**src/rtl/ring_flit_injector_pkg.sv**
```systemverilog
// Shared types and constants for the ring transmit path.
package ring_flit_injector_pkg;

  localparam int unsigned FLIT_W    = 64;
  localparam int unsigned NUM_FLITS = 9;
  localparam int unsigned PKT_W     = FLIT_W * NUM_FLITS;
  localparam int unsigned DEST_HI   = 55;
  localparam int unsigned DEST_LO   = 48;
  localparam int unsigned CNT_W     = $clog2(NUM_FLITS);

  typedef logic [PKT_W-1:0]  pkt_t;
  typedef logic [FLIT_W-1:0] flit_t;

  typedef enum logic [1:0] {
    IDLE,
    PASS,
    INJECT
  } tx_state_t;

  // Destination node address carried in flit 0.
  function automatic logic [7:0] pkt_dest(input pkt_t p);
    return p[DEST_HI:DEST_LO];
  endfunction

  // Flit select; indices past the last flit return zero.
  function automatic flit_t pkt_flit(input pkt_t p, input logic [CNT_W-1:0] idx);
    flit_t f;
    f = '0;
    for (int unsigned k = 0; k < NUM_FLITS; k++) begin
      if (idx == CNT_W'(k)) f = p[k*FLIT_W +: FLIT_W];
    end
    return f;
  endfunction

endpackage

```
**src/rtl/ring_flit_injector_fifo.sv**
```systemverilog
// Show-ahead packet queue between the core and the ring serializer.
module ring_pkt_fifo
  import ring_flit_injector_pkg::*;
#(
  parameter int unsigned QDEPTH = 4
) (
  input  logic                    clk,
  input  logic                    rst_l,
  input  logic                    push_i,
  input  logic                    pop_i,
  input  pkt_t                    wdata_i,
  output pkt_t                    head_o,
  output logic [$clog2(QDEPTH):0] count_o,
  output logic                    full_o,
  output logic                    empty_o
);

  localparam int unsigned AW = $clog2(QDEPTH);
  localparam logic [AW:0] FULL_CNT = QDEPTH[AW:0];

  pkt_t          mem_q [QDEPTH];
  logic [AW-1:0] wr_ptr_q, rd_ptr_q;
  logic [AW:0]   count_q, count_d;
  logic          do_push, do_pop;

  assign full_o  = (count_q == FULL_CNT);
  assign empty_o = (count_q == '0);
  assign count_o = count_q;
  assign head_o  = mem_q[rd_ptr_q];

  // Gate requests by occupancy and compute the next fill level.
  always_comb begin
    do_push = push_i && !full_o;
    do_pop  = pop_i && !empty_o;
    count_d = count_q;
    if (do_push && !do_pop)      count_d = count_q + 1'b1;
    else if (!do_push && do_pop) count_d = count_q - 1'b1;
  end

  // Pointers and count; power-of-2 depth lets the pointers wrap naturally.
  always_ff @(posedge clk or negedge rst_l) begin
    if (!rst_l) begin
      wr_ptr_q <= '0;
      rd_ptr_q <= '0;
      count_q  <= '0;
    end else begin
      if (do_push) wr_ptr_q <= wr_ptr_q + 1'b1;
      if (do_pop)  rd_ptr_q <= rd_ptr_q + 1'b1;
      count_q <= count_d;
    end
  end

  // Packet storage, no reset needed since count gates visibility.
  always_ff @(posedge clk) begin
    if (do_push) mem_q[wr_ptr_q] <= wdata_i;
  end

endmodule

```
**src/rtl/ring_flit_injector.sv**
```systemverilog
// Node transmit side: queues core packets, serializes them into flits and
// merges them with upstream through-traffic under a wormhole lock.
module ring_flit_injector
  import ring_flit_injector_pkg::*;
#(
  parameter int unsigned QDEPTH     = 4,
  parameter logic [7:0]  NODE_ID    = 8'd0,
  parameter int unsigned STARVE_MAX = 4
) (
  input  logic                    clk,
  input  logic                    rst_l,
  input  pkt_t                    pkt_in,
  input  logic                    pkt_valid,
  output logic                    pkt_ready,
  input  logic [FLIT_W-1:0]       up_flit,
  input  logic                    up_valid,
  input  logic                    up_head,
  output logic                    up_ready,
  output logic [FLIT_W-1:0]       out_flit,
  output logic                    out_valid,
  output logic                    out_head,
  output logic                    out_tail,
  input  logic                    out_ready,
  output logic [$clog2(QDEPTH):0] q_count,
  output logic                    err_self
);

  localparam int unsigned SW = $clog2(STARVE_MAX + 1);

  tx_state_t        state_q;
  logic [CNT_W-1:0] flit_cnt_q;
  logic [SW-1:0]    starve_q;
  logic             err_q;

  pkt_t q_head;
  logic q_full, q_empty;
  logic pkt_accept, pkt_self, q_push, q_pop;
  logic xfer, is_tail, starve_hit;

  assign pkt_ready  = !q_full;
  assign pkt_accept = pkt_valid && pkt_ready;
  assign pkt_self   = (pkt_dest(pkt_in) == NODE_ID);
  assign q_push     = pkt_accept && !pkt_self;
  assign xfer       = out_valid && out_ready;
  assign is_tail    = (flit_cnt_q == CNT_W'(NUM_FLITS - 1));
  assign q_pop      = (state_q == INJECT) && xfer && is_tail;
  assign starve_hit = (starve_q == SW'(STARVE_MAX));
  assign err_self   = err_q;

  ring_pkt_fifo #(.QDEPTH(QDEPTH)) u_fifo (
    .clk     (clk),
    .rst_l   (rst_l),
    .push_i  (q_push),
    .pop_i   (q_pop),
    .wdata_i (pkt_in),
    .head_o  (q_head),
    .count_o (q_count),
    .full_o  (q_full),
    .empty_o (q_empty)
  );

  // Link mux: through-traffic, local flits, or nothing while deciding.
  always_comb begin
    out_flit  = '0;
    out_valid = 1'b0;
    out_head  = 1'b0;
    out_tail  = 1'b0;
    up_ready  = 1'b0;
    unique case (state_q)
      PASS: begin
        out_flit  = up_flit;
        out_valid = up_valid;
        up_ready  = out_ready;
        out_head  = (flit_cnt_q == '0);
        out_tail  = is_tail;
      end
      INJECT: begin
        out_flit  = pkt_flit(q_head, flit_cnt_q);
        out_valid = 1'b1;
        out_head  = (flit_cnt_q == '0);
        out_tail  = is_tail;
      end
      default: ;
    endcase
  end

  // Arbitration FSM, flit counter and starvation counter.
  always_ff @(posedge clk or negedge rst_l) begin
    if (!rst_l) begin
      state_q    <= IDLE;
      flit_cnt_q <= '0;
      starve_q   <= '0;
    end else begin
      unique case (state_q)
        IDLE: begin
          if (up_valid && up_head && !(!q_empty && starve_hit)) state_q <= PASS;
          else if (!q_empty)                                   state_q <= INJECT;
        end
        PASS, INJECT: begin
          if (xfer) begin
            if (is_tail) begin
              flit_cnt_q <= '0;
              state_q    <= IDLE;
            end else begin
              flit_cnt_q <= flit_cnt_q + CNT_W'(1);
            end
          end
        end
        default: state_q <= IDLE;
      endcase

      if (q_empty) begin
        starve_q <= '0;
      end else if (xfer && is_tail) begin
        if (state_q == INJECT)                     starve_q <= '0;
        else if (state_q == PASS && !starve_hit)   starve_q <= starve_q + SW'(1);
      end
    end
  end

  // Self-addressed packets are swallowed and flagged one cycle later.
  always_ff @(posedge clk or negedge rst_l) begin
    if (!rst_l) err_q <= 1'b0;
    else        err_q <= pkt_accept && pkt_self;
  end

  // Wormhole order: a head flit must not show up inside a worm being passed.
  assert property (@(posedge clk) disable iff (!rst_l)
    !(state_q == PASS && up_valid && up_head && flit_cnt_q != '0));

endmodule

```
**config.mk**
```make
export PLATFORM = ihp-sg13g2
export DESIGN_NAME = ring_flit_injector
export DESIGN_NICKNAME = d
export VERILOG_FILES = /design/src/rtl/ring_flit_injector_pkg.sv /design/src/rtl/ring_flit_injector_fifo.sv /design/src/rtl/ring_flit_injector.sv
export SDC_FILE = /design/constraint.sdc
export NUM_CORES = 2
export LEC_CHECK = 0
export ABC_AREA = 1
export BUFFER_PORTS_ARGS = -buffer_cell sg13g2_buf_4
export CAP_MARGIN = 20
export CORE_UTILIZATION = 43
export DETAILED_ROUTE_END_ITERATION = 10
export GPL_TIMING_DRIVEN = 1
export SLEW_MARGIN = 20
export SYNTH_ARGS = -nofsm -noshare
export SYNTH_HDL_FRONTEND = slang
export SYNTH_SLANG_ARGS = --single-unit
```
**constraint.sdc**
```tcl
create_clock -name clk -period 2.8 [get_ports clk]
set_input_delay 0.56 -clock clk [delete_from_list [all_inputs] [get_ports clk]]
set_output_delay 0.56 -clock clk [all_outputs]
set_load 0.02 [all_outputs]
```
**ihp-sg13g2_excerpts/config.mk**
```make
# Some lines of ihp-sg13g2/config.mk
# A value set with ?= is a default, which the design's own settings replace.
export DONT_USE_CELLS += \
sg13g2_lgcp_1 \
sg13g2_sighold \
sg13g2_slgcp_1 \
sg13g2_dfrbp_2
export MIN_ROUTING_LAYER    ?= Metal2
export MAX_ROUTING_LAYER    ?= Metal5
```
**ihp-sg13g2_excerpts/tech.lef**
```lef
# Some lines of ihp-sg13g2/lef/sg13g2_tech.lef
LAYER Metal1
  TYPE ROUTING ;
  DIRECTION HORIZONTAL ;
  PITCH 0.42 ;
  WIDTH 0.16 ;
END Metal1
LAYER Metal2
  TYPE ROUTING ;
  DIRECTION VERTICAL ;
  PITCH 0.48 ;
  WIDTH 0.20 ;
END Metal2
LAYER Metal3
  TYPE ROUTING ;
  DIRECTION HORIZONTAL ;
  PITCH 0.42 ;
  WIDTH 0.20 ;
END Metal3
LAYER Metal4
  TYPE ROUTING ;
  DIRECTION VERTICAL ;
  PITCH 0.48 ;
  WIDTH 0.20 ;
END Metal4
LAYER Metal5
  TYPE ROUTING ;
  DIRECTION HORIZONTAL ;
  PITCH 0.42 ;
  WIDTH 0.20 ;
END Metal5
# Some lines of ihp-sg13g2/lef/sg13g2_stdcell.lef
SITE CoreSite
  CLASS CORE ;
  SIZE 0.48 BY 3.78 ;
END CoreSite
```
**ihp-sg13g2_excerpts/setRC.tcl**
```tcl
# Some lines of ihp-sg13g2/setRC.tcl
# kohm/um and pF/um, for estimates until the routed wires are extracted.
set_layer_rc -layer Metal2 -resistance 2.53519E-03 -capacitance 1.69121E-04
set_layer_rc -layer Metal3 -resistance 1.54329E-03 -capacitance 1.82832E-04
set_layer_rc -layer Metal4 -resistance 6.31424E-04 -capacitance 1.66454E-04
set_layer_rc -layer Metal5 -resistance 6.84051E-04 -capacitance 8.57431E-05
set_wire_rc -signal -resistance 2.07259E-03 -capacitance 1.73072E-04
set_wire_rc -clock -resistance 2.48603E-03 -capacitance 1.44812E-04
```
**ihp-sg13g2_excerpts/cells.lib**
```liberty
/* Excerpt of the cell library that the flow read, with its values unchanged. It holds, for a
   selection of cell families, the type with the most total area after synthesis. Some cells of the
   worst setup path after layout are included. Delay tables are given for some arcs of that path,
   cut to the rows and columns near its slews and loads. The other tables are samples, cut to their
   first index points. Other cells, attributes and tables are omitted. */
/* ihp-sg13g2/lib/sg13g2_stdcell_typ_1p20V_25C.lib */
library (sg13g2_stdcell_typ_1p20V_25C) {
  delay_model : table_lookup;
  capacitive_load_unit (1,pf);
  leakage_power_unit : "1pW";
  time_unit : "1ns";
  voltage_unit : "1V";
  nom_temperature : 25;
  nom_voltage : 1.2;
  operating_conditions (sg13g2_stdcell_typ_1p20V_25C) {
    process : 1;
    temperature : 25;
    voltage : 1.2;
  }
  power_lut_template (POWER_7x7ds1) {
    variable_1 : input_transition_time;
    variable_2 : total_output_net_capacitance;
  }
  lu_table_template (TIMING_DELAY_7x7ds1) {
    variable_1 : input_net_transition;
    variable_2 : total_output_net_capacitance;
  }
  power_lut_template (passive_POWER_7x1ds1) {
    variable_1 : input_transition_time;
  }
  cell (sg13g2_buf_16) {
    area : 45.36;
    pin (X) {
      direction : "output";
      function : "A";
      timing () {
        related_pin : "A";
        timing_sense : positive_unate;
        timing_type : combinational;
        cell_fall (TIMING_DELAY_7x7ds1) {
          index_1 ("0.0186, 0.0966");
          index_2 ("0.001, 0.3744");
          values ( \
            "0.0631229, 0.12956", \
            "0.100157, 0.167888" \
          );
        }
      }
    }
    pin (A) {
      direction : "input";
      capacitance : 0.0170499;
    }
  }
  cell (sg13g2_buf_2) {
    area : 9.072;
    pin (X) {
      direction : "output";
      function : "A";
      timing () {
        related_pin : "A";
        timing_sense : positive_unate;
        timing_type : combinational;
        cell_fall (TIMING_DELAY_7x7ds1) {
          index_1 ("0.0186, 0.0966, 0.174");
          index_2 ("0.001, 0.0468, 0.078");
          values ( \
            "0.0610477, 0.122568, 0.157706", \
            "0.0973287, 0.160149, 0.195372", \
            "0.121182, 0.185907, 0.221283" \
          );
        }
      }
    }
    pin (A) {
      direction : "input";
      capacitance : 0.00261926;
    }
  }
  cell (sg13g2_buf_4) {
    area : 14.5152;
    cell_leakage_power : 337.354;
    pin (X) {
      direction : "output";
      function : "A";
    }
    pin (A) {
      direction : "input";
      capacitance : 0.00370215;
    }
  }
  cell (sg13g2_dfrbpq_1) {
    area : 48.9888;
    cell_leakage_power : 510.516;
    pin (Q) {
      direction : "output";
      function : "IQ";
    }
    pin (CLK) {
      direction : "input";
      capacitance : 0.00276968;
      internal_power () {
        rise_power (passive_POWER_7x1ds1) {
          index_1 ("0.0186, 0.0966, 0.174");
          values ( \
            "0.0110468, 0.0106605, 0.0106869" \
          );
        }
      }
    }
    pin (D) {
      direction : "input";
      capacitance : 0.00141962;
    }
    pin (RESET_B) {
      direction : "input";
      capacitance : 0.00508666;
    }
    ff (IQ,IQN) {
      clear : "RESET_B'";
      clocked_on : "CLK";
      next_state : "D";
    }
  }
  cell (sg13g2_dfrbpq_2) {
    area : 50.8032;
    pin (Q) {
      direction : "output";
      function : "IQ";
      timing () {
        related_pin : "CLK";
        timing_sense : non_unate;
        timing_type : rising_edge;
        cell_fall (TIMING_DELAY_7x7ds1) {
          index_1 ("0.0186, 0.0966");
          index_2 ("0.001, 0.0468");
          values ( \
            "0.166796, 0.229169", \
            "0.204373, 0.266674" \
          );
        }
      }
    }
    pin (CLK) {
      direction : "input";
      capacitance : 0.00277906;
    }
    pin (D) {
      direction : "input";
      capacitance : 0.00142328;
    }
    pin (RESET_B) {
      direction : "input";
      capacitance : 0.00513072;
    }
    ff (IQ,IQN) {
      clear : "RESET_B'";
      clocked_on : "CLK";
      next_state : "D";
    }
  }
  cell (sg13g2_inv_1) {
    area : 5.4432;
    cell_leakage_power : 63.0032;
    pin (Y) {
      direction : "output";
      function : "!(A)";
    }
    pin (A) {
      direction : "input";
      capacitance : 0.00286745;
    }
  }
  cell (sg13g2_nand2_1) {
    area : 7.2576;
    cell_leakage_power : 81.2456;
    pin (Y) {
      direction : "output";
      function : "!(A*B)";
      internal_power () {
        related_pin : "B";
        rise_power (POWER_7x7ds1) {
          index_1 ("0.0186, 0.0966");
          index_2 ("0.001, 0.0234");
          values ( \
            "0.00191815, 0.00206323", \
            "0.00176814, 0.00192937" \
          );
        }
      }
    }
    pin (A) {
      direction : "input";
      capacitance : 0.00288593;
    }
    pin (B) {
      direction : "input";
      capacitance : 0.00297812;
    }
  }
  cell (sg13g2_nand2_2) {
    area : 10.8864;
    pin (Y) {
      direction : "output";
      function : "!(A*B)";
      timing () {
        related_pin : "A";
        timing_sense : negative_unate;
        timing_type : combinational;
        cell_fall (TIMING_DELAY_7x7ds1) {
          index_1 ("0.0186, 0.0966");
          index_2 ("0.001, 0.0468");
          values ( \
            "0.027759, 0.128487", \
            "0.0486642, 0.169885" \
          );
        }
      }
      timing () {
        related_pin : "B";
        timing_sense : negative_unate;
        timing_type : combinational;
        cell_fall (TIMING_DELAY_7x7ds1) {
          index_1 ("0.0186, 0.0966");
          index_2 ("0.001, 0.0468");
          values ( \
            "0.0335398, 0.133185", \
            "0.0573555, 0.170153" \
          );
        }
      }
    }
    pin (A) {
      direction : "input";
      capacitance : 0.00559162;
    }
    pin (B) {
      direction : "input";
      capacitance : 0.00571313;
    }
  }
  cell (sg13g2_nand3b_1) {
    area : 12.7008;
    pin (Y) {
      direction : "output";
      function : "!(!A_N*B*C)";
      timing () {
        related_pin : "A_N";
        timing_sense : positive_unate;
        timing_type : combinational;
        cell_rise (TIMING_DELAY_7x7ds1) {
          index_1 ("0.0186, 0.0966");
          index_2 ("0.001, 0.0234, 0.039");
          values ( \
            "0.0549079, 0.1195, 0.162832", \
            "0.088347, 0.153572, 0.19705" \
          );
        }
      }
    }
    pin (A_N) {
      direction : "input";
      capacitance : 0.00222256;
    }
    pin (B) {
      direction : "input";
      capacitance : 0.00297309;
    }
    pin (C) {
      direction : "input";
      capacitance : 0.00298984;
    }
  }
  cell (sg13g2_nor2_1) {
    area : 7.2576;
    pin (Y) {
      direction : "output";
      function : "!(A+B)";
      timing () {
        related_pin : "A";
        timing_sense : negative_unate;
        timing_type : combinational;
        cell_rise (TIMING_DELAY_7x7ds1) {
          index_1 ("0.0186, 0.0966");
          index_2 ("0.001, 0.0234");
          values ( \
            "0.0419479, 0.172917", \
            "0.0656106, 0.20404" \
          );
        }
      }
    }
    pin (A) {
      direction : "input";
      capacitance : 0.00304068;
    }
    pin (B) {
      direction : "input";
      capacitance : 0.00291906;
    }
  }
  cell (sg13g2_o21ai_1) {
    area : 9.072;
    cell_leakage_power : 126.64;
    pin (Y) {
      direction : "output";
      function : "!((A1+A2)*B1)";
    }
    pin (A1) {
      direction : "input";
      capacitance : 0.00337155;
    }
    pin (A2) {
      direction : "input";
      capacitance : 0.0033406;
    }
    pin (B1) {
      direction : "input";
      capacitance : 0.00320963;
    }
  }
}
```
The excerpt's cells in the synthesized netlist
cells by type
  library cell                   number  total area (µm²)
  dfrbpq_1                       2321    113703.0
  nand2_1                        4694    34067.2
  o21ai_1                        2374    21536.9
  inv_1                          1615    8790.8
  buf_4                          475     6894.7
  nor2_1                         528     3832.0
  nand3b_1                       193     2451.3
  buf_2                          266     2413.2
  buf_16                         26      1179.4
  nand2_2                        8       87.1
  types not in the excerpt (16)  2363    24815.5
  total                          14863   219771.0

Worst setup path after layout, arc by arc
With extracted wires. A load is pins plus wire; the timer also models wire resistance, so a delay can differ from the table's value at that load.

launch
  path kind = flip-flop to output port
  clock arrival at the launching flip-flop = 0.4592 ns

arc by arc
  library cell  arc       edge in and out  input wire delay (ns)  input slew (ns)  fanout  output load (pF)  cell delay (ns)
  dfrbpq_2      CLK -> Q  rise -> fall     0.0000                 0.0241           1       0.0181            0.1926
  buf_16        A -> X    fall -> fall     0.0002                 0.0405           5       0.1004            0.0904
  buf_16        A -> X    fall -> fall     0.0018                 0.0343           5       0.1233            0.0881
  buf_16        A -> X    fall -> fall     0.0104                 0.0436           7       0.1436            0.0955
  buf_16        A -> X    fall -> fall     0.0016                 0.0430           6       0.0636            0.0854
  buf_16        A -> X    fall -> fall     0.0019                 0.0279           6       0.1026            0.0842
  buf_8         A -> X    fall -> fall     0.0017                 0.0344           8       0.0515            0.0882
  buf_2         A -> X    fall -> fall     0.0003                 0.0339           5       0.0192            0.0927
  nor2_1        A -> Y    fall -> rise     0.0001                 0.0415           1       0.0034            0.0629
  nand3b_1      A_N -> Y  rise -> rise     0.0000                 0.0476           1       0.0065            0.0832
  nand2_1       A -> Y    rise -> fall     0.0001                 0.0533           1       0.0081            0.0728
  nand2_1       A -> Y    fall -> rise     0.0001                 0.0613           1       0.0061            0.0514
  nand2_2       A -> Y    rise -> fall     0.0000                 0.0474           1       0.0132            0.0642
  nor2_1        B -> Y    fall -> rise     0.0003                 0.0553           1       0.0038            0.0632
  nand3_1       A -> Y    rise -> fall     0.0000                 0.0549           1       0.0275            0.2213
  nand2_1       A -> Y    fall -> rise     0.0011                 0.2420           1       0.0068            0.0928
  nand2_2       B -> Y    rise -> fall     0.0000                 0.0743           1       0.0096            0.0709
  buf_8         A -> X    fall -> fall     0.0001                 0.0441           1       0.0243            0.0834

at the end point
  arrival = 2.1625 ns
  required time = 2.2400 ns
  path slack = 0.0775 ns

==> results by stage <==
Drt:
- In the final routing, the length of wire on Metal2 measures 287000 um.
- The routed layout has 104594 vias.
- The number of detailed-route iterations in the first pass is 5.
- The wire length on Metal4 is 22200 um.
- The ratio of routed vias to standard cells is 5.45.
- After detailed routing, the number of remaining DRC violations is 0.
- In this run the remaining antenna-violating nets after routing total 0.
- Wire segments on Metal3 add up to 226000 um in the final route.
- The final routed wirelength across all metal layers is 536000 um.
- The detailed router finished its first iteration with 5886 violations.
- The average wire per standard cell is 27.9 um.

Cells and area:
- The finished cells cover 279000 um2.
- The area growth from synthesis to layout is 27.0%.
- Leaving out fill and tap cells, the most frequent cells in the layout are 4241 x sg13g2_nand2_1, 2374 x sg13g2_o21ai_1, 2318 x sg13g2_dfrbpq_1.
- Counting the fill cells in the layout gives 28185.
- The finished layout holds 19189 standard cells, fillers aside.
- Of the cells placed in the final design, the portion with a size suffix greater than 1 is 15.7%.
- The most frequent standard cell in the layout excluding fill and tap cells is sg13g2_nand2_1.
- The final-stage net count is 19804.

Setup path:
- The element type at the critical path end is a primary output.
- Grouping stages by cell kind, the critical path spends the most delay in simple AND/OR/NAND/NOR gates.
- For this run, the slowest stage of the critical path takes 0.22 ns.
- STA classifies the critical path startpoint as a flip-flop.
- Among the stages of the critical path, the cell type that occurs most often is sg13g2_buf_16.
- The kind of critical path is flip-flop to primary output.
- In this run the worst path has a maximum fanout of 8.
- Data on the critical path arrives at its endpoint at 2.16 ns.
- The endpoint required time on the critical path is 2.24 ns.
- The critical path contains buffers and inverters numbering 8 combined.
- The slowest stage cell on the critical path is sg13g2_nand3_1.
- The critical path goes through buf_16 > buf_16 > buf_16 > buf_16 > buf_16 > buf_8 > buf_2 > nor2_1 > nand3b_1 > nand2_1 > nand2_1 > nand2_2 > nor2_1 > nand3_1 > nand2_1 > nand2_2 > buf_8.

Logic synthesis:
- A synthesized cell averages 14.8 um2.
- The register bit total from synthesis is 2321.
- By area the synthesized netlist is led by sg13g2_dfrbpq_1 52%, sg13g2_nand2_1 16%, sg13g2_o21ai_1 9.8%.
- The sequential fraction of the synthesis area is 51.7%.
- The top-area cell type share of the netlist area is 51.7%.
- For this run, the leading register cell type out of synthesis is sg13g2_dfrbpq_1.
- The netlist area before placement is 220000 um2.
- For this run, the number of Yosys warnings is 1.
- The cell count after synthesis is 14863.
- The cell type with the highest aggregate area in the netlist is sg13g2_dfrbpq_1.
- The netlist uses 26 different library cells.

STA:
- The final worst-path cycle share is 97.2%.
- The number of max-fanout violations in the final report is 0.
- The setup slack after layout is 0.0775 ns.
- The achievable frequency is 367 MHz.
- Subtracting the final worst setup slack from the clock period gives 2.72 ns.
- Setup repair after global routing could not meet its margin everywhere.
- Setup violations remaining at the end of the flow were counted as 0.
- For the pin with the worst max-slew slack, the measured transition is 0.447 ns.
- Between clock sinks in the finished design, the worst skew comes to 0.0144 ns.
- The final-report hold violation count is 0.
- Headroom to the max-slew limit came out at 82.2%.
- The final number of max-transition violations is 0.

Floorplanning:
- The initialized floorplan defines 188 standard-cell rows.
- In this run the count of I/O pins placed on the die edge is 719.
- The flow inserted 0 tap cells.
- The initial standard-cell utilization of the core is 43.3%.
- In this run the vertical extent of the chip is 750 um.
- Measured along the x axis, the die boundary spans 750 um.
- The die footprint is 562000 um2.
- The total core area is 508000 um2.

Min path:
- The worst hold path class is input port to flip-flop.

Clocking:
- The tree is rooted in a sg13g2_buf_16.
- The later pin in the worst-skew pair is clocked with a latency of 0.46 ns.
- The number of buffers on the longest clock path is 4.
- The H-tree depth is 6.
- The clock net sink count is 2321.
- The number of clock buffers added by TritonCTS is 364.
- After clock tree synthesis, the clock-pin slew on the worst setup and hold paths is 0.03 ns.
- The number of buffers inserted by hold repair at cts is 0.
- The CTS tree is done.

Power and ir drop:
- Dividing total power by cell area gives a power density of 510 nW/um2.
- The worst ir drop on vdd is 24.8 mV.
- For this design the static power due to leakage is 16200 nW.
- The design draws 142 mW.

Placed design:
- The placed instances occupy a cell area of 250000 um2.
- Routability-driven placement finished with a final weighted congestion of 0.539.
- The cell total after placement is 18727.
- The number of port buffers is 718.
- At the placement stage, the worst setup path has a slack of -0.0456 ns.
- The HPWL after detailed placement is 424000 um.

Global routing:
- Entering global routing, the biggest net connects 9 pins.
- The total routing usage reported by global routing is 11.7%.
- After global routing the overflow that remains totals 0.
- The via count of the first global-routing pass is 102748.
- The initial antenna violation count was 11.
- The first global-routing pass estimated 774000 um of wire.

Run status:
- The run finished with clean final reports.

Job:
- The number of maximum-capacitance constraint violations is 0.
## per-layer routing
layer	track usage (%)	part of all wire, %
Metal4	0.390	4.1
Metal2	29.1	54
Metal3	18.3	42
Metal5	0	0.017
## worst register-to-register path, delay by kind of cell, from the launching register on
kind	cells	stage delay (ns)
simple gates	4	0.79
xor+xnor	1	0.26
buf+inv	3	0.55
flops	1	0.20
## cell usage after synthesis, types with 26 or more instances
cell type / count
sg13g2_buf_1: 30
sg13g2_buf_4: 475
sg13g2_o21ai_1: 2374
sg13g2_nand2_1: 4694
sg13g2_a21oi_1: 329
sg13g2_nand3b_1: 193
sg13g2_buf_16: 26
sg13g2_nor2b_1: 133
sg13g2_buf_8: 231
sg13g2_nand2b_1: 899
sg13g2_inv_1: 1615
sg13g2_nand3_1: 709
sg13g2_dfrbpq_1: 2321
sg13g2_nor2_1: 528
sg13g2_buf_2: 266
## worst paths after layout
check	startpoint	end	slack [ns]	cells after the start
max in group asynchronous	rst_l	flit_cnt_q[1]	2.05	2
hold / removal	pkt_valid	err_self	0.28	3
min in group asynchronous	rst_l	state_q[0]	0.30	1
setup reg to reg	flit_cnt_q[1]	u_fifo.rd_ptr_q[0]	0.83	8
setup / recovery	u_fifo.rd_ptr_q[0]	out_flit[56]	0.08	17
hold reg to reg	u_fifo.mem_q[0][475]	u_fifo.mem_q[0][475]	0.28	2
## what timing repair did
item	CTS	global route
hold endpoints to repair	0	0
setup endpoints to repair	64	64
setup buffers	26	53
gates resized for setup	1187	723
pin swaps	150	258
## per-stage QoR
stage / TNS, ns / hold slack [ns] / utilization [%]
2_1_floorplan: 0 / 0.265 / -
3_3_place_gp: 0 / 0.273 / 49.3
3_5_place_dp: -0.0657 / 0.277 / 49.3
4_1_cts: -6.73 / 0.0630 / 54.0
5_1_grt: -12.21 / 0.0784 / 55.0
6_report: 0 / 0.278 / 55.0
## layout make-up
| cell class | count | area (um2) | area share (%) |
|---|---|---|---|
| inverters | 1624 | 8910 | 3.19 |
| tie cells | 2304 | 16700 | 5.99 |
| multi-input cells | 9889 | 83500 | 29.9 |
| clock inverters | 1 | 5.44 | 0.00195 |
| clock buffers | 394 | 17900 | 6.40 |
| repair buffers | 2654 | 38400 | 13.8 |
| flip-flops and latches | 2321 | 114000 | 40.7 |
| diodes | 2 | 10.9 | 0.00390 |
## sequential cells by signal, summed over array words and instances (netlist names)
| signal | count |
|---|---|
| err_self | 1 |
| flit_cnt_q | 4 |
| starve_q | 3 |
| state_q | 2 |
| u_fifo.count_o | 3 |
| u_fifo.mem_q | 2304 |
| u_fifo.rd_ptr_q | 2 |
| u_fifo.wr_ptr_q | 2 |
## kinds of logic (layout without fill, tap and decap cells)
kind of cell / Yosys count / after routing / share of synthesized area (%)
AND/OR/NAND/NOR: 7177 / 7177 / 25.7
AO/OA/AOI/OAI: 2704 / 2704 / 11.2
buffers and inverters: 2652 / 4673 / 11.4
flip-flops: 2321 / 2321 / 51.7
XOR/XNOR: 8 / 8 / 0.0528
other: 1 / 2306 / 0.00330
## power by group
group	internal [mW]	switching (mW)
Combinational	18.3	22.4
Sequential	65.7	4.83
Clock	20.4	10.6
Power figures use the tool's default switching activity.
